Note: the PDK is modified. The flow below ran on IHP SG13G2 with a modified .lib file, in which the cells' delays, pin capacitances and power were randomly rescaled. The results are therefore not those of the original IHP SG13G2. The other PDK files (.lef, .gds, wire RC) are unchanged.

===== src/rtl/uart_pkg.sv =====
// Shared types and helpers for the UART datapath (RX now, TX later).
package uart_pkg;

    typedef enum logic [1:0] {
        PAR_NONE = 2'd0,
        PAR_ODD  = 2'd1,
        PAR_EVEN = 2'd2
    } parity_e;

    typedef enum logic [2:0] {
        ST_IDLE     = 3'd0,
        ST_START    = 3'd1,
        ST_DATA     = 3'd2,
        ST_PAR      = 3'd3,
        ST_STOP     = 3'd4,
        ST_BRK_WAIT = 3'd5
    } rx_state_e;

    // A receive word carries {perr, ferr, data}.
    localparam int RX_FLAG_BITS = 2;

    function automatic int os_div(input int clk_frq, input int baud, input int os);
        return clk_frq / (baud * os);
    endfunction

    function automatic int rx_word_w(input int data_bits);
        return data_bits + RX_FLAG_BITS;
    endfunction

endpackage


===== src/rtl/uart_sync_fifo.sv =====
// First-word-fall-through FIFO with full/empty; the head word reads as 0 when empty.
module uart_sync_fifo #(
    parameter int WIDTH = 10,
    parameter int DEPTH = 4
) (
    input  logic             clk,
    input  logic             areset,
    input  logic             push_i,
    input  logic [WIDTH-1:0] wdata_i,
    input  logic             pop_i,
    output logic [WIDTH-1:0] rdata_o,
    output logic             full_o,
    output logic             empty_o
);

    localparam int AW = $clog2(DEPTH);

    logic [WIDTH-1:0] mem_q [DEPTH];
    logic [AW:0]      wr_q, rd_q;
    logic             wr_en, rd_en;

    assign empty_o = (wr_q == rd_q);
    assign full_o  = (wr_q[AW] != rd_q[AW]) && (wr_q[AW-1:0] == rd_q[AW-1:0]);
    assign rd_en   = pop_i && !empty_o;
    // A pop on the same clk frees the slot the push needs when full.
    assign wr_en   = push_i && (!full_o || rd_en);
    assign rdata_o = empty_o ? '0 : mem_q[rd_q[AW-1:0]];

    always_ff @(posedge clk or posedge areset) begin
        if (areset) begin
            wr_q <= '0;
            rd_q <= '0;
        end else begin
            if (wr_en) wr_q <= wr_q + 1'b1;
            if (rd_en) rd_q <= rd_q + 1'b1;
        end
    end

    always_ff @(posedge clk) begin
        if (wr_en) mem_q[wr_q[AW-1:0]] <= wdata_i;
    end

endmodule


===== src/rtl/uart_rx_os.sv =====
// Oversampling UART receiver: line synchroniser, free-running tick generator,
// frame FSM and a FWFT receive FIFO behind a valid/ready handshake.
//
// state       | meaning
// ST_IDLE     | line idle, waiting for a low level on a tick
// ST_START    | confirming the start bit at its centre
// ST_DATA     | shifting data bits LSB-first at bit centre
// ST_PAR      | sampling the parity bit
// ST_STOP     | sampling stop bit(s); pushes the word on the last one
// ST_BRK_WAIT | last stop bit was low, waiting for the line to return high
module uart_rx_os
    import uart_pkg::*;
#(
    parameter int CLK_FRQ    = 250000000,
    parameter int BAUD_RATE  = 115200,
    parameter int OVERSAMPLE = 16,
    parameter int DATA_BITS  = 8,
    parameter int PARITY     = 0,
    parameter int STOP_BITS  = 1,
    parameter int FIFO_DEPTH = 4
) (
    input  logic                 clk,
    input  logic                 areset,
    input  logic                 rx_in,
    output logic                 rx_valid,
    input  logic                 rx_ready,
    output logic [DATA_BITS-1:0] rx_data,
    output logic                 rx_perr,
    output logic                 rx_ferr,
    output logic                 overrun,
    output logic                 rx_busy
);

    localparam int OS_DIV  = os_div(CLK_FRQ, BAUD_RATE, OVERSAMPLE);
    localparam int DIV_W   = (OS_DIV > 2) ? $clog2(OS_DIV) : 1;
    localparam int PH_W    = $clog2(OVERSAMPLE);
    localparam int BC_W    = 4;
    localparam int WORD_W  = rx_word_w(DATA_BITS);
    localparam parity_e PAR_MODE = parity_e'(PARITY);

    localparam logic [DIV_W-1:0] DIV_LAST  = DIV_W'(OS_DIV - 1);
    localparam logic [PH_W-1:0]  PH_MID    = PH_W'(OVERSAMPLE / 2 - 1);
    localparam logic [PH_W-1:0]  PH_LAST   = PH_W'(OVERSAMPLE - 1);
    localparam logic [BC_W-1:0]  DATA_LAST = BC_W'(DATA_BITS - 1);
    localparam logic [BC_W-1:0]  STOP_LAST = BC_W'(STOP_BITS - 1);
    localparam logic             PAR_EXP   = (PAR_MODE == PAR_ODD);

    generate
        if (OS_DIV < 2) begin : g_bad_div
            $error("uart_rx_os: CLK_FRQ/(BAUD_RATE*OVERSAMPLE) must be at least 2");
        end
    endgenerate

    logic [1:0]           sync_q;
    logic                 rx_s;
    logic [DIV_W-1:0]     div_q, div_d;
    logic                 tick;
    rx_state_e            state_q, state_d;
    logic [PH_W-1:0]      phase_q, phase_d;
    logic [BC_W-1:0]      bit_q, bit_d;
    logic [DATA_BITS-1:0] data_q;
    logic                 perr_q, ferr_q, overrun_q;
    logic                 mid_smp, ctr_smp;
    logic                 shift_en, par_en, stop_en, push, busy;
    logic [WORD_W-1:0]    push_word, head_word;
    logic                 fifo_full, fifo_empty, pop;

    always_ff @(posedge clk or posedge areset) begin
        if (areset) begin
            sync_q <= 2'b11;
            div_q  <= '0;
        end else begin
            sync_q <= {sync_q[0], rx_in};
            div_q  <= div_d;
        end
    end

    assign rx_s    = sync_q[1];
    assign tick    = (div_q == DIV_LAST);
    assign div_d   = tick ? '0 : div_q + 1'b1;
    assign mid_smp = tick && (phase_q == PH_MID);
    assign ctr_smp = tick && (phase_q == PH_LAST);

    always_ff @(posedge clk or posedge areset) begin
        if (areset) state_q <= ST_IDLE;
        else        state_q <= state_d;
    end

    always_comb begin
        state_d = state_q;
        case (state_q)
            ST_IDLE:     if (tick && !rx_s) state_d = ST_START;
            ST_START:    if (mid_smp) state_d = rx_s ? ST_IDLE : ST_DATA;
            ST_DATA:     if (ctr_smp && (bit_q == DATA_LAST))
                             state_d = (PAR_MODE != PAR_NONE) ? ST_PAR : ST_STOP;
            ST_PAR:      if (ctr_smp) state_d = ST_STOP;
            ST_STOP:     if (ctr_smp && (bit_q == STOP_LAST))
                             state_d = rx_s ? ST_IDLE : ST_BRK_WAIT;
            ST_BRK_WAIT: if (tick && rx_s) state_d = ST_IDLE;
            default:     state_d = ST_IDLE;
        endcase
    end

    always_comb begin
        shift_en = 1'b0;
        par_en   = 1'b0;
        stop_en  = 1'b0;
        push     = 1'b0;
        busy     = 1'b0;
        case (state_q)
            ST_START: busy = 1'b1;
            ST_DATA: begin
                busy     = 1'b1;
                shift_en = ctr_smp;
            end
            ST_PAR: begin
                busy   = 1'b1;
                par_en = ctr_smp;
            end
            ST_STOP: begin
                busy    = 1'b1;
                stop_en = ctr_smp;
                push    = ctr_smp && (bit_q == STOP_LAST);
            end
            default: ;
        endcase
    end

    // Phase and bit counters restart on every state change so each state
    // measures its sample points from its own entry.
    always_comb begin
        phase_d = phase_q;
        bit_d   = bit_q;
        if (state_d != state_q) begin
            phase_d = '0;
            bit_d   = '0;
        end else if (tick) begin
            phase_d = (phase_q == PH_LAST) ? '0 : phase_q + 1'b1;
            if (phase_q == PH_LAST) bit_d = bit_q + 1'b1;
        end
    end

    always_ff @(posedge clk or posedge areset) begin
        if (areset) begin
            phase_q   <= '0;
            bit_q     <= '0;
            data_q    <= '0;
            perr_q    <= 1'b0;
            ferr_q    <= 1'b0;
            overrun_q <= 1'b0;
        end else begin
            phase_q <= phase_d;
            bit_q   <= bit_d;
            if (state_q == ST_IDLE && state_d == ST_START) begin
                perr_q <= 1'b0;
                ferr_q <= 1'b0;
            end
            if (shift_en) data_q <= {rx_s, data_q[DATA_BITS-1:1]};
            if (par_en) perr_q <= (^data_q ^ rx_s) != PAR_EXP;
            if (stop_en && !rx_s) ferr_q <= 1'b1;
            overrun_q <= push && fifo_full && !pop;
        end
    end

    // The last stop sample is folded in directly since the push happens on that clk.
    assign push_word = {perr_q, ferr_q | ~rx_s, data_q};
    assign pop       = rx_ready && !fifo_empty;

    uart_sync_fifo #(
        .WIDTH (WORD_W),
        .DEPTH (FIFO_DEPTH)
    ) u_fifo (
        .clk     (clk),
        .areset  (areset),
        .push_i  (push),
        .wdata_i (push_word),
        .pop_i   (pop),
        .rdata_o (head_word),
        .full_o  (fifo_full),
        .empty_o (fifo_empty)
    );

    assign rx_valid                  = !fifo_empty;
    assign {rx_perr, rx_ferr, rx_data} = head_word;
    assign overrun                   = overrun_q;
    assign rx_busy                   = busy;

endmodule


===== config.mk =====
export PLATFORM = ihp-sg13g2
export DESIGN_NAME = uart_rx_os
export DESIGN_NICKNAME = d
export VERILOG_FILES = /design/src/rtl/uart_pkg.sv /design/src/rtl/uart_sync_fifo.sv /design/src/rtl/uart_rx_os.sv
export SDC_FILE = /design/constraint.sdc
export NUM_CORES = 1
export LEC_CHECK = 0
export ABC_CLOCK_PERIOD_IN_PS = 2470
export BUFFER_PORTS_ARGS = -buffer_cell sg13g2_buf_2
export CAP_MARGIN = 15
export CORE_ASPECT_RATIO = 1.5
export CORE_MARGIN = 17
export CORE_UTILIZATION = 45
export DETAILED_ROUTE_END_ITERATION = 8
export LIB_FILES = /design/modified/sg13g2_stdcell_typ_1p20V_25C.lib
export MAX_ROUTING_LAYER = Metal4
export PLACE_DENSITY = 0.64
export SLEW_MARGIN = 15
export SYNTH_ARGS = -nofsm -noshare
export SYNTH_HDL_FRONTEND = slang
export SYNTH_SLANG_ARGS = --single-unit
export TNS_END_PERCENT = 5

===== constraint.sdc =====
create_clock -name clk -period 2.47 [get_ports clk]
set_clock_uncertainty 0.05 [all_clocks]
set_input_delay 0.494 -clock clk [delete_from_list [all_inputs] [get_ports clk]]
set_output_delay 0.494 -clock clk [all_outputs]
set_load 0.02 [all_outputs]

===== ihp-sg13g2_excerpts/config.mk =====
# From ihp-sg13g2/config.mk (excerpt)
# The design's config.mk overrides what is set with ?=.
export DONT_USE_CELLS += \
sg13g2_lgcp_1 \
sg13g2_sighold \
sg13g2_slgcp_1 \
sg13g2_dfrbp_2
export CORE_MARGIN ?= 17.5
export PLACE_DENSITY ?= 0.65
export MIN_ROUTING_LAYER    ?= Metal2
export MAX_ROUTING_LAYER    ?= Metal5

===== ihp-sg13g2_excerpts/tech.lef =====
# From ihp-sg13g2/lef/sg13g2_tech.lef (excerpt)
LAYER Metal1
  TYPE ROUTING ;
  DIRECTION HORIZONTAL ;
  PITCH 0.42 ;
  WIDTH 0.16 ;
END Metal1
LAYER Metal2
  TYPE ROUTING ;
  DIRECTION VERTICAL ;
  PITCH 0.48 ;
  WIDTH 0.20 ;
END Metal2
LAYER Metal3
  TYPE ROUTING ;
  DIRECTION HORIZONTAL ;
  PITCH 0.42 ;
  WIDTH 0.20 ;
END Metal3
LAYER Metal4
  TYPE ROUTING ;
  DIRECTION VERTICAL ;
  PITCH 0.48 ;
  WIDTH 0.20 ;
END Metal4
LAYER Metal5
  TYPE ROUTING ;
  DIRECTION HORIZONTAL ;
  PITCH 0.42 ;
  WIDTH 0.20 ;
END Metal5
# From ihp-sg13g2/lef/sg13g2_stdcell.lef (excerpt)
SITE CoreSite
  CLASS CORE ;
  SIZE 0.48 BY 3.78 ;
END CoreSite

===== ihp-sg13g2_excerpts/setRC.tcl =====
# From ihp-sg13g2/setRC.tcl (excerpt)
# kohm/um and pF/um, for estimates until the routed wires are extracted.
set_layer_rc -layer Metal2 -resistance 2.53519E-03 -capacitance 1.69121E-04
set_layer_rc -layer Metal3 -resistance 1.54329E-03 -capacitance 1.82832E-04
set_layer_rc -layer Metal4 -resistance 6.31424E-04 -capacitance 1.66454E-04
set_layer_rc -layer Metal5 -resistance 6.84051E-04 -capacitance 8.57431E-05
set_wire_rc -signal -resistance 2.07259E-03 -capacitance 1.73072E-04
set_wire_rc -clock -resistance 2.48603E-03 -capacitance 1.44812E-04

===== ihp-sg13g2_excerpts/modified/cells.lib =====
/* modified .lib: these are not the original PDK's values */
/* An excerpt, not the whole library; the values are the modified ones that the flow read. Cells:
   for some kinds of gate, the type with the most instances after synthesis of run 1. It also covers
   part of the worst setup path after layout of run 1. Some of that path's arcs have their delay
   table, with only the index points near the path's slews and loads. Where several tables fit an
   arc's edges, the slowest sets its delay; tables that set no delay on this path are left out. The
   other tables are samples, cut to their first index points. Everything else is left out. */
/* /design/modified/sg13g2_stdcell_typ_1p20V_25C.lib (modified) */
library (sg13g2_stdcell_typ_1p20V_25C) {
  delay_model : table_lookup;
  capacitive_load_unit (1,pf);
  leakage_power_unit : "1pW";
  time_unit : "1ns";
  voltage_unit : "1V";
  nom_voltage : 1.2;
  power_lut_template (POWER_7x7ds1) {
    variable_1 : input_transition_time;
    variable_2 : total_output_net_capacitance;
  }
  lu_table_template (TIMING_DELAY_7x7ds1) {
    variable_1 : input_net_transition;
    variable_2 : total_output_net_capacitance;
  }
  power_lut_template (passive_POWER_7x1ds1) {
    variable_1 : input_transition_time;
  }
  cell (sg13g2_a21oi_1) {
    area : 9.072;
    cell_leakage_power : 72.1205;
    pin (Y) {
      direction : "output";
      function : "!((A1*A2)+B1)";
      timing () {
        related_pin : "A1";
        timing_sense : negative_unate;
        timing_type : combinational;
        cell_rise (TIMING_DELAY_7x7ds1) {
          index_1 ("0.0186, 0.0966");
          index_2 ("0.001, 0.0234, 0.039");
          values ( \
            "0.055354, 0.21087, 0.317108", \
            "0.0857244, 0.249171, 0.35591" \
          );
        }
      }
    }
    pin (A1) {
      direction : "input";
      capacitance : 0.00301392;
      rise_capacitance : 0.00298592;
      fall_capacitance : 0.00304192;
    }
    pin (A2) {
      direction : "input";
      capacitance : 0.00304949;
      rise_capacitance : 0.00309582;
      fall_capacitance : 0.00300316;
    }
    pin (B1) {
      direction : "input";
      capacitance : 0.00287829;
      rise_capacitance : 0.0029488;
      fall_capacitance : 0.00280779;
    }
  }
  cell (sg13g2_and2_1) {
    area : 9.072;
    cell_leakage_power : 88.0704;
    pin (X) {
      direction : "output";
      function : "(A*B)";
      timing () {
        related_pin : "B";
        timing_sense : positive_unate;
        timing_type : combinational;
        cell_fall (TIMING_DELAY_7x7ds1) {
          index_1 ("0.0186, 0.0966");
          index_2 ("0.001, 0.0234");
          values ( \
            "0.0731193, 0.140378", \
            "0.115865, 0.18447" \
          );
        }
      }
    }
    pin (A) {
      direction : "input";
      capacitance : 0.00261884;
      rise_capacitance : 0.0026207;
      fall_capacitance : 0.00261696;
    }
    pin (B) {
      direction : "input";
      capacitance : 0.0026122;
      rise_capacitance : 0.00266718;
      fall_capacitance : 0.00255722;
    }
  }
  cell (sg13g2_buf_1) {
    area : 7.2576;
    cell_leakage_power : 71.7061;
    pin (X) {
      direction : "output";
      function : "A";
      timing () {
        related_pin : "A";
        timing_sense : positive_unate;
        timing_type : combinational;
        cell_rise (TIMING_DELAY_7x7ds1) {
          index_1 ("0.0966, 0.174");
          index_2 ("0.0234, 0.039, 0.0648, 0.108, 0.18");
          values ( \
            "0.17012, 0.219877, 0.301747, 0.438927, 0.667101", \
            "0.194688, 0.244351, 0.326358, 0.463355, 0.691874" \
          );
        }
      }
    }
    pin (A) {
      direction : "input";
      capacitance : 0.00192388;
      rise_capacitance : 0.00194882;
      fall_capacitance : 0.00189894;
    }
  }
  cell (sg13g2_buf_2) {
    area : 9.072;
    pin (X) {
      direction : "output";
      function : "A";
      timing () {
        related_pin : "A";
        timing_sense : positive_unate;
        timing_type : combinational;
        cell_fall (TIMING_DELAY_7x7ds1) {
          index_1 ("0.0186, 0.0966");
          index_2 ("0.001, 0.0468, 0.078");
          values ( \
            "0.0695944, 0.139728, 0.179785", \
            "0.110955, 0.18257, 0.222724" \
          );
        }
      }
    }
    pin (A) {
      direction : "input";
      capacitance : 0.00222637;
      rise_capacitance : 0.00226355;
      fall_capacitance : 0.00218919;
    }
  }
  cell (sg13g2_dfrbpq_1) {
    area : 48.9888;
    cell_leakage_power : 520.726;
    pin (Q) {
      direction : "output";
      function : "IQ";
      timing () {
        related_pin : "CLK";
        timing_sense : non_unate;
        timing_type : rising_edge;
        cell_rise (TIMING_DELAY_7x7ds1) {
          index_1 ("0.0186, 0.0966");
          index_2 ("0.001, 0.0234, 0.039");
          values ( \
            "0.139118, 0.197185, 0.235736", \
            "0.172556, 0.231135, 0.269789" \
          );
        }
      }
    }
    pin (CLK) {
      direction : "input";
      capacitance : 0.00221574;
      rise_capacitance : 0.00237548;
      fall_capacitance : 0.00202938;
      internal_power () {
        rise_power (passive_POWER_7x1ds1) {
          index_1 ("0.0186, 0.0966, 0.174");
          values ( \
            "0.00662808, 0.0063963, 0.00641214" \
          );
        }
      }
    }
    pin (D) {
      direction : "input";
      capacitance : 0.0011357;
      rise_capacitance : 0.00112762;
      fall_capacitance : 0.00114378;
    }
    pin (RESET_B) {
      direction : "input";
      capacitance : 0.00406933;
      rise_capacitance : 0.00407727;
      fall_capacitance : 0.0040627;
    }
    ff (IQ,IQN) {
      clear : "RESET_B'";
      clocked_on : "CLK";
      next_state : "D";
    }
  }
  cell (sg13g2_inv_1) {
    area : 5.4432;
    cell_leakage_power : 43.4722;
    pin (Y) {
      direction : "output";
      function : "!(A)";
      timing () {
        related_pin : "A";
        timing_sense : negative_unate;
        timing_type : combinational;
        cell_rise (TIMING_DELAY_7x7ds1) {
          index_1 ("0.0186, 0.0966");
          index_2 ("0.001, 0.0234, 0.039");
          values ( \
            "0.0283793, 0.117158, 0.176829", \
            "0.0549701, 0.175783, 0.237832" \
          );
        }
      }
    }
    pin (A) {
      direction : "input";
      capacitance : 0.00215059;
      rise_capacitance : 0.0021894;
      fall_capacitance : 0.00211178;
    }
  }
  cell (sg13g2_mux2_1) {
    area : 18.144;
    cell_leakage_power : 165.047;
    pin (X) {
      direction : "output";
      function : "(!S*A0)+(S*A1)";
      internal_power () {
        related_pin : "S";
        rise_power (POWER_7x7ds1) {
          index_1 ("0.0186, 0.0966");
          index_2 ("0.001, 0.0234, 0.039");
          values ( \
            "0.00635374, 0.00662016, 0.00663941", \
            "0.0062898, 0.00654271, 0.00658359" \
          );
        }
      }
    }
    pin (A0) {
      direction : "input";
      capacitance : 0.00225225;
      rise_capacitance : 0.00228664;
      fall_capacitance : 0.00221784;
    }
    pin (A1) {
      direction : "input";
      capacitance : 0.00233653;
      rise_capacitance : 0.00237079;
      fall_capacitance : 0.00230228;
    }
    pin (S) {
      direction : "input";
      capacitance : 0.00409075;
      rise_capacitance : 0.00412824;
      fall_capacitance : 0.00405326;
    }
  }
  cell (sg13g2_mux4_1) {
    area : 38.1024;
    pin (X) {
      direction : "output";
      function : "(A0*(!S0*!S1))+(A1*(S0*!S1))+(A2*(!S0*S1))+(A3*(S0*S1))";
      timing () {
        related_pin : "S0";
        timing_sense : negative_unate;
        timing_type : combinational;
        when : "(A2 * !A3 * S1)";
        cell_fall (TIMING_DELAY_7x7ds1) {
          index_1 ("0.174, 0.3294, 0.6408");
          index_2 ("0.001, 0.0234, 0.039");
          values ( \
            "0.233716, 0.30636, 0.342266", \
            "0.267163, 0.339635, 0.375395", \
            "0.317132, 0.389845, 0.425487" \
          );
        }
      }
    }
    pin (A0) {
      direction : "input";
      capacitance : 0.00225374;
      rise_capacitance : 0.00228896;
      fall_capacitance : 0.00221853;
    }
    pin (A1) {
      direction : "input";
      capacitance : 0.00223539;
      rise_capacitance : 0.00226845;
      fall_capacitance : 0.00220234;
    }
    pin (A2) {
      direction : "input";
      capacitance : 0.00225265;
      rise_capacitance : 0.00228647;
      fall_capacitance : 0.00221883;
    }
    pin (A3) {
      direction : "input";
      capacitance : 0.00230268;
      rise_capacitance : 0.00233555;
      fall_capacitance : 0.0022698;
    }
    pin (S0) {
      direction : "input";
      capacitance : 0.00668151;
      rise_capacitance : 0.00796283;
      fall_capacitance : 0.00540019;
    }
    pin (S1) {
      direction : "input";
      capacitance : 0.00406462;
      rise_capacitance : 0.00410937;
      fall_capacitance : 0.00401987;
    }
  }
  cell (sg13g2_nand2_1) {
    area : 7.2576;
    cell_leakage_power : 41.4353;
    pin (Y) {
      direction : "output";
      function : "!(A*B)";
      timing () {
        related_pin : "A";
        timing_sense : negative_unate;
        timing_type : combinational;
        cell_rise (TIMING_DELAY_7x7ds1) {
          index_1 ("0.0186, 0.0966, 0.174");
          index_2 ("0.001, 0.0234, 0.039");
          values ( \
            "0.0233995, 0.0894661, 0.133999", \
            "0.0450168, 0.133398, 0.17952", \
            "0.0558047, 0.168207, 0.219837" \
          );
        }
      }
    }
    pin (A) {
      direction : "input";
      capacitance : 0.00297251;
      rise_capacitance : 0.00301547;
      fall_capacitance : 0.00292955;
    }
    pin (B) {
      direction : "input";
      capacitance : 0.00306746;
      rise_capacitance : 0.00318891;
      fall_capacitance : 0.00294601;
    }
  }
  cell (sg13g2_nor2_1) {
    area : 7.2576;
    cell_leakage_power : 63.0219;
    pin (Y) {
      direction : "output";
      function : "!(A+B)";
      timing () {
        related_pin : "A";
        timing_sense : negative_unate;
        timing_type : combinational;
        cell_rise (TIMING_DELAY_7x7ds1) {
          index_1 ("0.0186, 0.0966");
          index_2 ("0.001, 0.0234");
          values ( \
            "0.059566, 0.245542", \
            "0.0931671, 0.289737" \
          );
        }
      }
    }
    pin (A) {
      direction : "input";
      capacitance : 0.00304068;
      rise_capacitance : 0.00301218;
      fall_capacitance : 0.00306918;
    }
    pin (B) {
      direction : "input";
      capacitance : 0.00291906;
      rise_capacitance : 0.00299277;
      fall_capacitance : 0.00284534;
    }
  }
  cell (sg13g2_o21ai_1) {
    area : 9.072;
    cell_leakage_power : 67.1192;
    pin (Y) {
      direction : "output";
      function : "!((A1+A2)*B1)";
      timing () {
        related_pin : "A1";
        timing_sense : negative_unate;
        timing_type : combinational;
        cell_rise (TIMING_DELAY_7x7ds1) {
          index_1 ("0.0186, 0.0966");
          index_2 ("0.001, 0.0234");
          values ( \
            "0.0969202, 0.324259", \
            "0.138255, 0.371246" \
          );
        }
      }
    }
    pin (A1) {
      direction : "input";
      capacitance : 0.00300068;
      rise_capacitance : 0.00308312;
      fall_capacitance : 0.00291824;
    }
    pin (A2) {
      direction : "input";
      capacitance : 0.00297313;
      rise_capacitance : 0.00313951;
      fall_capacitance : 0.00280676;
    }
    pin (B1) {
      direction : "input";
      capacitance : 0.00285657;
      rise_capacitance : 0.00293666;
      fall_capacitance : 0.00277648;
    }
  }
  cell (sg13g2_or4_1) {
    area : 14.5152;
    cell_leakage_power : 71.9832;
    pin (X) {
      direction : "output";
      function : "(A+B+C+D)";
      timing () {
        related_pin : "A";
        timing_sense : positive_unate;
        timing_type : combinational;
        cell_rise (TIMING_DELAY_7x7ds1) {
          index_1 ("0.0186, 0.0966, 0.174");
          index_2 ("0.001, 0.0234, 0.039");
          values ( \
            "0.086464, 0.175604, 0.232161", \
            "0.141606, 0.230551, 0.287127", \
            "0.179711, 0.270236, 0.326606" \
          );
        }
      }
    }
    pin (A) {
      direction : "input";
      capacitance : 0.00183737;
      rise_capacitance : 0.00184672;
      fall_capacitance : 0.00182802;
    }
    pin (B) {
      direction : "input";
      capacitance : 0.00177298;
      rise_capacitance : 0.0017979;
      fall_capacitance : 0.00174806;
    }
    pin (C) {
      direction : "input";
      capacitance : 0.00174972;
      rise_capacitance : 0.00178591;
      fall_capacitance : 0.00171353;
    }
    pin (D) {
      direction : "input";
      capacitance : 0.00169143;
      rise_capacitance : 0.00176546;
      fall_capacitance : 0.00161739;
    }
  }
  cell (sg13g2_tiehi) {
    area : 7.2576;
    cell_leakage_power : 62.7114;
    pin (L_HI) {
      direction : "output";
      function : "1";
    }
  }
  cell (sg13g2_xnor2_1) {
    area : 14.5152;
    cell_leakage_power : 155.814;
    pin (Y) {
      direction : "output";
      function : "!(A^B)";
      timing () {
        related_pin : "A";
        timing_sense : non_unate;
        timing_type : combinational;
        cell_rise (TIMING_DELAY_7x7ds1) {
          index_1 ("0.0186, 0.0966, 0.174");
          index_2 ("0.001, 0.0234");
          values ( \
            "0.0451488, 0.154724", \
            "0.0680084, 0.181424", \
            "0.0822092, 0.204485" \
          );
        }
      }
      internal_power () {
        related_pin : "B";
        rise_power (POWER_7x7ds1) {
          index_1 ("0.0186, 0.0966");
          index_2 ("0.001, 0.0234");
          values ( \
            "0.00596599, 0.0059412", \
            "0.0057131, 0.00583134" \
          );
        }
      }
    }
    pin (A) {
      direction : "input";
      capacitance : 0.00601532;
      rise_capacitance : 0.00605083;
      fall_capacitance : 0.0059798;
    }
    pin (B) {
      direction : "input";
      capacitance : 0.00544449;
      rise_capacitance : 0.00546728;
      fall_capacitance : 0.0054217;
    }
  }
}

# results with the modified .lib
### Use of the excerpt's cells after synthesis of run 1

Instances and area
* dfrbpq_1: number 78, total area 3821.1 sq um
* mux2_1: number 50, total area 907.2 sq um
* xnor2_1: number 21, total area 304.8 sq um
* nor2_1: number 17, total area 123.4 sq um
* and2_1: number 16, total area 145.2 sq um
* nand2_1: number 14, total area 101.6 sq um
* mux4_1: number 10, total area 381.0 sq um
* buf_1: number 8, total area 58.1 sq um
* inv_1: number 7, total area 38.1 sq um
* o21ai_1: number 4, total area 36.3 sq um
* a21oi_1: number 3, total area 27.2 sq um
* or4_1: number 2, total area 29.0 sq um
* buf_2: number 1, total area 9.1 sq um
* tiehi: number 1, total area 7.3 sq um
* other types (21): number 68, total area 843.7 sq um
* all cells: number 300, total area 6833.0 sq um

### Worst setup path after layout of run 1, arc by arc

Extracted parasitics: loads include the wires, and delays are computed at the effective capacitance, not at the whole load.

* kind: flip-flop to output port
* launch clock arrival: 0.3158 ns

Arcs
* dfrbpq_1: arc CLK->Q, transitions rise->rise, wire delay to the input 0.0000 ns, input slew 0.0295 ns, fanout 6, load capacitance 0.0390 pF, arc delay 0.2399 ns
* buf_1: arc A->X, transitions rise->rise, wire delay to the input 0.0003 ns, input slew 0.1452 ns, fanout 4, load capacitance 0.0352 pF, arc delay 0.2227 ns
* buf_1: arc A->X, transitions rise->rise, wire delay to the input 0.0006 ns, input slew 0.1701 ns, fanout 6, load capacitance 0.0693 pF, arc delay 0.3376 ns
* mux4_1: arc S0->X, transitions rise->fall, wire delay to the input 0.0033 ns, input slew 0.3260 ns, fanout 1, load capacitance 0.0063 pF, arc delay 0.2836 ns
* and2_1: arc B->X, transitions fall->fall, wire delay to the input 0.0001 ns, input slew 0.0472 ns, fanout 1, load capacitance 0.0027 pF, arc delay 0.0938 ns
* buf_2: arc A->X, transitions fall->fall, wire delay to the input 0.0000 ns, input slew 0.0290 ns, fanout 1, load capacitance 0.0218 pF, arc delay 0.1070 ns

* arrival time: 1.6050 ns
* required time: 1.9260 ns
* slack: 0.3210 ns

# results with the modified .lib
==> run metrics, run 1 <==
outcome complete, but fails checks; violated checks fanout limit; slowest cell on the critical path buf_1; iteration-0 DRC count of the detailed router between 100 and 150; data arrival time of the critical path about 1600 ps; vias in the first global route 2475; sum of routed wire segments on Metal2 5.993 mm; DP Cell Count 361; H-tree depth reported by CTS 4; total power ~0.0024 W; total iterations of the first detailed-routing run 4; Max-cap violations 0; Initial Util 0.4620; antenna diode count 0; core region area between 0.01 and 0.015 mm^2; Final Hold Vio Count 0; share of the yosys chip area belonging to registers 0.5592; pin count of the biggest net entering global routing 17; clock tree sinks between 70 and 80; cell row count 39; instance count of the mapped netlist 300; setup violation total in the final timing report 0; area of the multi-input gates ~0.0028 mm^2; I/O pin count 17; Clk pin slew, worst setup/hold paths about 30 ps; global-route usage over all layers 0.08525; layout cell share with drive strength beyond 1 0.1158; # resized after CTS 0; setup slack at placement 298.3 ps; Die X-Extent about 130 um; amount of wire on Metal3 after detailed routing about 3.8 mm; maximum vdd drop between 2 and 2.5 mV; global-route wire length before repair 16.33 mm; share of the synthesized area in compound gates (AO/OA/AOI/OAI) 0.01672; area fraction of the dominant cell type after synthesis 0.5592; # port buffers 16; cell occurring most often along the worst timing path buf_1; summed area of non-filler cells in the final layout around 0.008 mm^2; pwr dens 301.9 mW/mm^2; leftover overflow at the end of global routing 0; kind of path behind the tightest hold check reg -> reg; Crit Path Max Fanout 6; sum of negative setup slack 0 ps; cell-by-cell trace of the critical path buf_1 -> buf_1 -> mux4_1 -> and2_1 -> buf_2; mean area per synthesized cell ~23 um^2; Routed WL per cell roughly 27 um; routed wire length about 10 mm; Slew Viols, Final 0; Layout fillers ~800; Slew Limit Headroom 0.8220; count of state elements after synthesis 78; Chip Height roughly 180 um; transition time at the pin with the least slew margin about 450 ps; cell taking the most area after synthesis dfrbpq_1; count of nets left with antenna violations after detail routing 0; Critical Path RT slightly below 2000 ps; floorplan die area around 0.025 mm^2; leading post-synthesis cells by instance count dfrbpq_1 (78), mux2_1 (50), xnor2_1 (21), nor2_1 (17), and2_1 (16); post-synthesis simple-gate area fraction 0.1378; number of buffers created by CTS 17; top metal layer carrying routed signals Metal4; dominant combinational cell family by area after synthesis multiplexers; CP bufs+invs 3; filler-free cell count of the finished design 380; Achievable Freq around 470 MHz; xor and xnor area share after synthesis 0.07010; total of hold buffers inserted after clock tree synthesis 0; clock tree from TritonCTS done; number of vias after detailed routing 2292; residual DRC count 0; Ys Warns 1; Critical Path Start Type flop; placed wire-length estimate after detailed placement 7.519 mm; Final Wtd Congestion ~0.55; area taken by flip-flops and latches around 0.0038 mm^2; number of max-fanout violations in the final report 1; class of the most critical setup path reg -> out; most used flip-flop cell after synthesis dfrbpq_1; initial antenna violation count 0; biggest area contributors in the synthesized netlist dfrbpq_1 (56%), mux2_1 (13%), mux4_1 (5.6%); most frequent cell after synthesis dfrbpq_1; final critical path time including I/O delays and setup approximately 2100 ps; type of element capturing the critical path primary output; number of distinct library cell variants in the gate-level netlist after synthesis 35; Well Taps 0; family with the most delay on the worst path buffers and inverters; post-synth design cell area approximately 0.0068 mm^2; Final nets ~380; RSZ-0062 raised after global routing false; Post-CTS Setup Repair Bufs 0; placed standard-cell area ~0.0073 mm^2; final cycle utilization of the critical path 0.8700; vias per cell approximately 6; master cell of the clock root buffer buf_8; clock latency on the worst-skew pair roughly 320 ps; Reg2Reg Setup Slack between 300 and 400 ps; Metal4 Routed Length 359 um; peak per-stage delay on the critical path 340 ps; multiplexer area fraction after synthesis 0.1885; Area Overhead vs Synth 17.45%; setup slack after layout between 300 and 400 ps; static leakage between 400 and 500 nW; maximum root-to-sink buffer count 2
power by group:
group	switching [W]	total, W	internal [W]
sequential	0.0000289	0.00107	0.00104
clock	0.000344	0.00110	0.000757
combinational	0.000105	0.000250	0.000145
cells by family (layout without fill, tap and decap cells):
| family | count (synthesis) | count (layout) |
|---|---|---|
| other | 1 | 40 |
| and+or+nand+nor | 97 | 97 |
| DFF | 78 | 78 |
| muxes | 60 | 60 |
| buffers and inverters | 20 | 61 |
| AOI/OAI and AO/OA | 11 | 11 |
| xor gates and xnor gates | 33 | 33 |
placed cells by master (no fill, tap or decap), types with 2 or more instances in the layout:
master / instances
a21oi_1: 3
buf_1: 18
and4_1: 3
mux2_1: 50
buf_2: 19
nor4_2: 3
xor2_1: 12
or4_1: 2
nor2_1: 17
nor4_1: 5
tiehi: 40
dfrbpq_1: 78
buf_16: 16
nor2b_2: 2
mux4_1: 10
xnor2_1: 21
nand3_1: 10
nand2b_1: 4
and2_1: 16
a21o_1: 2
nand4_1: 5
nor3_1: 5
nor2b_1: 4
nor3_2: 2
nand2_1: 14
inv_1: 7
o21ai_1: 4
flip-flops by register name (all words and copies together), names as in the netlist:
name and cells:
bit_q 4, data_q 8, div_q 8, ferr_q 1
overrun 1, perr_q 1, phase_q 4, state_q 3
sync_q 2, u_fifo.mem_q 40, u_fifo.rd_q 3, u_fifo.wr_q 3
area by class of cell:
type | count | area share
Tie cell | 40 | 0.03617
Inverter | 7 | 0.004748
Timing Repair Buffer | 35 | 0.03550
Sequential cell | 78 | 0.4761
Clock buffer | 19 | 0.09564
Multi-Input combinational cell | 201 | 0.3518
stage by stage:
step                      hold WS [ps]  utilization
after global routing             123.4       0.5426
after global placement           114.1       0.4907
final                            120.2       0.5426
after detailed placement         112.9       0.4907
after CTS                        120.6       0.5426
after floorplan                  112.1            -
worst paths after layout:
check / start / endpoint / depth (start not counted)
min: sync_q[0] / sync_q[1] / 0
max in group asynchronous: areset / u_fifo.rd_q[0] / 4
min in group asynchronous: areset / sync_q[1] / 2
max reg2reg: div_q[5] / u_fifo.mem_q[0][3] / 7
max: u_fifo.rd_q[0] / rx_ferr / 5
min reg2reg: sync_q[0] / sync_q[1] / 0
metal layers:
| metal | vias to the layer above | track usage |
|---|---|---|
| Metal3 | 39 | 0.08357 |
| Metal1 | 1244 | - |
| Metal2 | 1009 | 0.1677 |
| Metal4 | 0 | 0.004996 |
| Metal5 | - | - |
Note: power is estimated with default switching activity, not from simulation.
==> run 2, diff against run 1 <==
PLACE_DENSITY = 0.72   (was 0.64)
# results with the modified .lib
==> run metrics, run 2 (synthesis gave the netlist of run 1 again) <==
routed wire length 9.849 mm (was 10.11 mm); count of nets left with antenna violations after detail routing 0 (unchanged); total iterations of the first detailed-routing run 4 (unchanged); Final nets 387 (was 384); Routed WL per cell 25.72 um (was 26.60 um); depth of the most critical reg-to-reg path 7 (unchanged); peak per-stage delay on the critical path 460 ps (was 340 ps); # resized after CTS 0 (unchanged); Chip Height 184.9 um (unchanged); master cell of the clock root buffer buf_8 (unchanged); clock latency on the worst-skew pair 320 ps (about the same); Slew Viols, Final 0 (unchanged); Critical Path Start Type flop (unchanged); cell-by-cell trace of the critical path nor4_2 -> nand4_1 -> nor4_2 -> and2_1 -> nor2b_1 -> buf_1 -> mux2_1 (was buf_1 -> buf_1 -> mux4_1 -> and2_1 -> buf_2); summed area of non-filler cells in the final layout 0.008047 mm^2 (was 0.008025 mm^2); core region area 0.01479 mm^2 (unchanged); Post-CTS Setup Repair Bufs 0 (unchanged); initial antenna violation count 0 (unchanged); placed standard-cell area 0.007279 mm^2 (was 0.007258 mm^2); family with the most delay on the worst path simple AND/OR/NAND/NOR gates (was buffers and inverters); antenna diode count 0 (unchanged); static leakage 485.1 nW (was 481.8 nW); leftover overflow at the end of global routing 0 (unchanged); vias per cell 6.034 (was 6.032); number of buffers created by CTS 17 (unchanged); RSZ-0062 raised after global routing false (unchanged); final critical path time including I/O delays and setup 2228 ps (was 2149 ps); H-tree depth reported by CTS 4 (unchanged); violated checks fanout limit (unchanged); iteration-0 DRC count of the detailed router 156 (was 107); CP bufs+invs 1 (was 3); residual DRC count 0 (unchanged); type of element capturing the critical path flop (was primary output); # port buffers 16 (unchanged); commonest cells after routing, fill and taps aside dfrbpq_1 (78), mux2_1 (50), tiehi (40) (unchanged); Largest register FFs 40 (unchanged); Hold Path Depth 0 (unchanged); Reg2Reg Setup Slack 240 ps (was 350 ps); global-route wire length before repair 16.16 mm (was 16.33 mm); Well Taps 0 (unchanged); data arrival time of the critical path 2390 ps (was 1600 ps); floorplan die area 0.02489 mm^2 (unchanged); terminating pin of the worst hold path sync_q[1] (unchanged); Initial Util 0.4620 (unchanged); cell occurring most often along the worst timing path nor4_2 (was buf_1); setup violation total in the final timing report 0 (unchanged); Layout fillers 768 (was 793); Clk pin slew, worst setup/hold paths 30 ps (about the same); class of the most critical setup path reg -> reg (was reg -> out); most frequent standard cell in the layout excluding fill and tap cells dfrbpq_1 (unchanged); maximum vdd drop 3.351 mV (was 2.152 mV); final cycle utilization of the critical path 0.9020 (was 0.8700); Slew Limit Headroom 0.8099 (was 0.8220); clock tree from TritonCTS done (unchanged); Area Overhead vs Synth 17.76% (was 17.45%); pwr dens 301.3 mW/mm^2 (was 301.9 mW/mm^2); cell row count 39 (unchanged); transition time at the pin with the least slew margin 476.6 ps (was 446.2 ps); vias in the first global route 2466 (was 2475); slowest cell on the critical path nor2b_1 (was buf_1); global-route usage over all layers 0.08277 (was 0.08525); Final Wtd Congestion 0.5435 (was 0.5495); Final Hold Vio Count 0 (unchanged); placed wire-length estimate after detailed placement 7.252 mm (was 7.519 mm); pin count of the biggest net entering global routing 17 (unchanged); Crit Path Max Fanout 7 (was 6); number of max-fanout violations in the final report 1 (unchanged); Max-cap violations 0 (unchanged); min-delay src sync_q[0] (unchanged); total of hold buffers inserted after clock tree synthesis 0 (unchanged); Die X-Extent 134.6 um (unchanged); maximum root-to-sink buffer count 2 (unchanged); origin of the critical flop-to-flop path div_q[6] (was div_q[5]); I/O pin count 17 (unchanged); sum of negative setup slack 0 ps (unchanged); Critical Path RT 2630 ps (was 1930 ps); clock tree sinks 78 (unchanged); layout cell share with drive strength beyond 1 0.1149 (was 0.1158); total power 0.002425 W (was 0.002423 W); Worst R2R End u_fifo.mem_q[1][2] (was u_fifo.mem_q[0][3]); number of vias after detailed routing 2311 (was 2292); outcome complete, but fails checks (unchanged); Achievable Freq 448.8 MHz (was 465.3 MHz); kind of path behind the tightest hold check reg -> reg (unchanged)
[run 2: cell count changes in the layout (fill, tap and decap cells not counted), sizes merged]
| cell | delta |
|---|---|
| buf | +3 |
[run 2: final cells by class]
cell class,instances,area (um^2),share of cell area
clock buffers,19,767.5,0.09538
inverters,7,38.10,0.004735
multi-input cells,201,2823,0.3508
flip-flops and latches,78,3821,0.4749
tie cells,40,290.3,0.03608
repair buffers,38,306.6,0.03811
[run 2: worst max-delay path by stage]
| stage | from | to | slack (ps) | cells after the start |
|---|---|---|---|---|
| after floorplan | div_q[5] | u_fifo.mem_q[0][1] | 590 | 7 |
| after global placement | div_q[5] | u_fifo.mem_q[0][8] | 260 | 7 |
| after detailed placement | div_q[5] | u_fifo.mem_q[0][7] | 220 | 7 |
| after CTS | div_q[5] | u_fifo.mem_q[1][5] | 210 | 7 |
| after global routing | div_q[6] | u_fifo.mem_q[1][3] | 20 | 7 |
| final | div_q[6] | u_fifo.mem_q[1][2] | 240 | 7 |
[run 2: where the power goes]
group | switching [W] | total, W | internal, W
Clock | 0.000344 | 0.00110 | 0.000757
Combinational | 0.000112 | 0.000260 | 0.000148
Sequential | 0.0000194 | 0.00106 | 0.00104
Total | 0.000476 | 0.00242 | 0.00195
[run 2: worst reg2reg max path: cells and delay by family (launching register included)]
| kind | cells | stage delay [ps] |
|---|---|---|
| multiplexers | 1 | 160 |
| buffers and inverters | 1 | 240 |
| AND/OR/NAND/NOR | 5 | 1480 |
| flip-flops | 1 | 190 |
[run 2: metrics by stage]
stage | utilization | setup WS, ps | instances | hold WS [ps]
floorplan | - | 592.2 | 339 | 112.1
global placement | 0.4922 | 260.4 | 364 | 113.6
detailed placement | 0.4922 | 216.8 | 364 | 112.6
CTS | 0.5441 | 209.9 | 383 | 120.6
global route | 0.5441 | 24.25 | 383 | 125.2
finish | 0.5441 | 242.0 | 383 | 120.0
[run 2: routing by layer]
layer   routed length [um]  track usage  share of wire
Metal2                6114       0.1667           0.62
Metal3                3613      0.08184           0.37
Metal4                 122            0          0.012
Metal5                   0            -              0
==> run 3, diff against run 2 <==
ABC_AREA = 1   (was not set)
# results with the modified .lib
==> run metrics, run 3 <==
Routed WL per cell 20.28 um (was 25.72 um); instance count of the mapped netlist 456 (was 300); setup violation total in the final timing report 0 (unchanged); class of the most critical setup path reg -> out (was reg -> reg); Slew Limit Headroom 0.8676 (was 0.8099); violated checks fanout limit (unchanged); amount of wire on Metal3 after detailed routing 4.067 mm (was 3.613 mm); biggest area contributors in the synthesized netlist dfrbpq_1 (55%), nand2_1 (11%), o21ai_1 (10%) (was dfrbpq_1 (56%), mux2_1 (13%), mux4_1 (5.6%)); share of the yosys chip area belonging to registers 0.5517 (was 0.5592); Worst R2R End u_fifo.mem_q[1][5] (was u_fifo.mem_q[1][2]); leftover overflow at the end of global routing 0 (unchanged); number of vias after detailed routing 3027 (was 2311); pwr dens 259.7 mW/mm^2 (was 301.3 mW/mm^2); maximum vdd drop 5.093 mV (was 3.351 mV); Die X-Extent 135.3 um (was 134.6 um); Hold Path Depth 0 (unchanged); antenna diode count 0 (unchanged); mean area per synthesized cell 15.19 um^2 (was 22.78 um^2); terminating pin of the worst hold path sync_q[1] (unchanged); residual DRC count 0 (unchanged); layout cell share with drive strength beyond 1 0.08133 (was 0.1149); Area Overhead vs Synth 18.16% (was 17.76%); Clk pin slew, worst setup/hold paths 30 ps (about the same); sum of negative setup slack 0 ps (unchanged); Initial Util 0.4661 (was 0.4620); hold slack final 126.4 ps (was 120.0 ps); min-delay src sync_q[0] (unchanged); post-synth design cell area 0.006926 mm^2 (was 0.006833 mm^2); clock latency on the worst-skew pair 320 ps (about the same); sum of routed wire segments on Metal2 6.521 mm (was 6.114 mm); Metal4 Routed Length 380 um (was 122 um); final critical path time including I/O delays and setup 2218 ps (was 2228 ps); number of max-fanout violations in the final report 1 (unchanged); Critical Path Start Type flop (unchanged); H-tree depth reported by CTS 4 (unchanged); most used flip-flop cell after synthesis dfrbpq_1 (unchanged); Final Wtd Congestion 0.5597 (was 0.5435); maximum root-to-sink buffer count 2 (unchanged); Post-CTS Setup Repair Bufs 0 (unchanged); kind of path behind the tightest hold check reg -> reg (unchanged); core region area 0.01486 mm^2 (was 0.01479 mm^2); Achievable Freq 450.8 MHz (was 448.8 MHz); static leakage 464.5 nW (was 485.1 nW); data arrival time of the critical path 1670 ps (was 2390 ps); commonest cells after routing, fill and taps aside nand2_1 (103), o21ai_1 (79), dfrbpq_1 (78) (was dfrbpq_1 (78), mux2_1 (50), tiehi (40)); iteration-0 DRC count of the detailed router 134 (was 156); transition time at the pin with the least slew margin 332.0 ps (was 476.6 ps); type of element capturing the critical path primary output (was flop); depth of the most critical reg-to-reg path 12 (was 7); I/O pin count 17 (unchanged); vias per cell 5.595 (was 6.034); Critical Path RT 1930 ps (was 2630 ps); cell row count 39 (unchanged); Crit Path Max Fanout 7 (unchanged); Chip Height 185.9 um (was 184.9 um); number of buffers created by CTS 17 (unchanged); pin count of the biggest net entering global routing 17 (unchanged); Final nets 545 (was 387); global-route wire length before repair 18.11 mm (was 16.16 mm); most frequent cell after synthesis nand2_1 (was dfrbpq_1); leading post-synthesis cells by instance count nand2_1 (103), o21ai_1 (79), dfrbpq_1 (78), inv_1 (74) (was dfrbpq_1 (78), mux2_1 (50), xnor2_1 (21), nor2_1 (17), and2_1 (16)); Largest register FFs 40 (unchanged); total iterations of the first detailed-routing run 5 (was 4); Well Taps 0 (unchanged); master cell of the clock root buffer buf_8 (unchanged); clock tree sinks 78 (unchanged); area fraction of the dominant cell type after synthesis 0.5517 (was 0.5592); count of state elements after synthesis 78 (unchanged); # port buffers 16 (unchanged); vias in the first global route 2950 (was 2466); RSZ-0062 raised after global routing false (unchanged); Max-cap violations 0 (unchanged); initial antenna violation count 0 (unchanged); total of hold buffers inserted after clock tree synthesis 0 (unchanged); count of nets left with antenna violations after detail routing 0 (unchanged); Ys Warns 1 (unchanged); clock tree from TritonCTS done (unchanged); area of the multi-input gates 0.002524 mm^2 (was 0.002823 mm^2); Layout fillers 833 (was 768); floorplan die area 0.02516 mm^2 (was 0.02489 mm^2); Final Hold Vio Count 0 (unchanged); placed wire-length estimate after detailed placement 8.468 mm (was 7.252 mm); origin of the critical flop-to-flop path div_q[3] (was div_q[6]); number of distinct library cell variants in the gate-level netlist after synthesis 23 (was 35); outcome complete, but fails checks (unchanged); global-route usage over all layers 0.08947 (was 0.08277); Slew Viols, Final 0 (unchanged); cell taking the most area after synthesis dfrbpq_1 (unchanged); Reg2Reg Setup Slack 430 ps (was 240 ps); most frequent standard cell in the layout excluding fill and tap cells nand2_1 (was dfrbpq_1); final cycle utilization of the critical path 0.8980 (was 0.9020); routed wire length 10.97 mm (was 9.849 mm); area taken by flip-flops and latches 0.003821 mm^2 (unchanged)
-- run 3: cell count changes after synthesis, sizes merged, moves of 8 or more --
cell and delta:
mux4 -10, a21oi +9, mux2 -50, inv +70, nor4 -8, o21ai +75, xor2 -9, nand2 +88
nand3 +15, and2 -15
-- run 3: routing by layer --
metal	vias up	track usage	share of wire
Metal3	67	0.08580	0.37
Metal5	-	-	0
Metal2	1334	0.1774	0.59
Metal1	1626	-	-
Metal4	0	0.006218	0.035
-- run 3: layout make-up --
class,instances,area share
flip-flops and latches,78,0.4670
multi-input cells,283,0.3084
clock buffers,19,0.09379
inverters,77,0.05255
repair buffers,44,0.04279
tie cells,40,0.03548
-- run 3: cells by family (layout without fill, tap and decap cells) --
| logic type | Yosys count | after routing | share of synthesized area |
|---|---|---|---|
| and+or+nand+nor | 162 | 162 | 0.1829 |
| AOI/OAI and AO/OA | 93 | 93 | 0.1223 |
| xor gates and xnor gates | 28 | 28 | 0.05869 |
| other | 1 | 40 | 0.001048 |
| buffers and inverters | 94 | 140 | 0.08331 |
| DFF | 78 | 78 | 0.5517 |
-- run 3: per-stage QoR --
stage | cells | cell area (um^2) | power, W | util | setup WS, ps
after floorplan | 495 | 7209 | 0.001027 | - | 747.8
after global placement | 522 | 7408 | 0.001032 | 0.4985 | 435.3
after detailed placement | 522 | 7408 | 0.001033 | 0.4985 | 400.0
after CTS | 541 | 8176 | 0.002144 | 0.5502 | 23.93
after global routing | 541 | 8183 | 0.002195 | 0.5507 | 11.51
final | 541 | 8183 | 0.002125 | 0.5507 | 251.9
-- run 3: timing repair --
action | CTS | global route
endpoints found under the hold margin | 0 | 0
resized for setup | 0 | 3
setup endpoints to repair | 0 | 8
-- run 3: critical path, cell delays in order, from the launching register on --
cell	delay, ps
dfrbpq_1	230
buf_1	200
nand2_1	220
buf_1	200
o21ai_1	190
o21ai_1	140
inv_1	60
buf_2	120
-- run 3: power by group --
part	total (W)	internal, W	switching [W]
Combinational	0.0000182	0.00000319	0.0000150
Clock	0.00110	0.000757	0.000345
Sequential	0.00101	0.00100	0.00000105
Total	0.00213	0.00176	0.000361
-- run 3: worst max-delay path by stage --
stage / from / to / slack (ps) / cells after the start
final: u_fifo.rd_q[0] / rx_data[1] / 250 / 7
after global routing: u_fifo.rd_q[0] / rx_data[1] / 10 / 7
after CTS: u_fifo.rd_q[1] / rx_data[1] / 20 / 8
after detailed placement: u_fifo.rd_q[1] / rx_data[1] / 400 / 8
after global placement: u_fifo.rd_q[1] / rx_data[2] / 440 / 8
after floorplan: u_fifo.rd_q[1] / rx_data[1] / 750 / 7
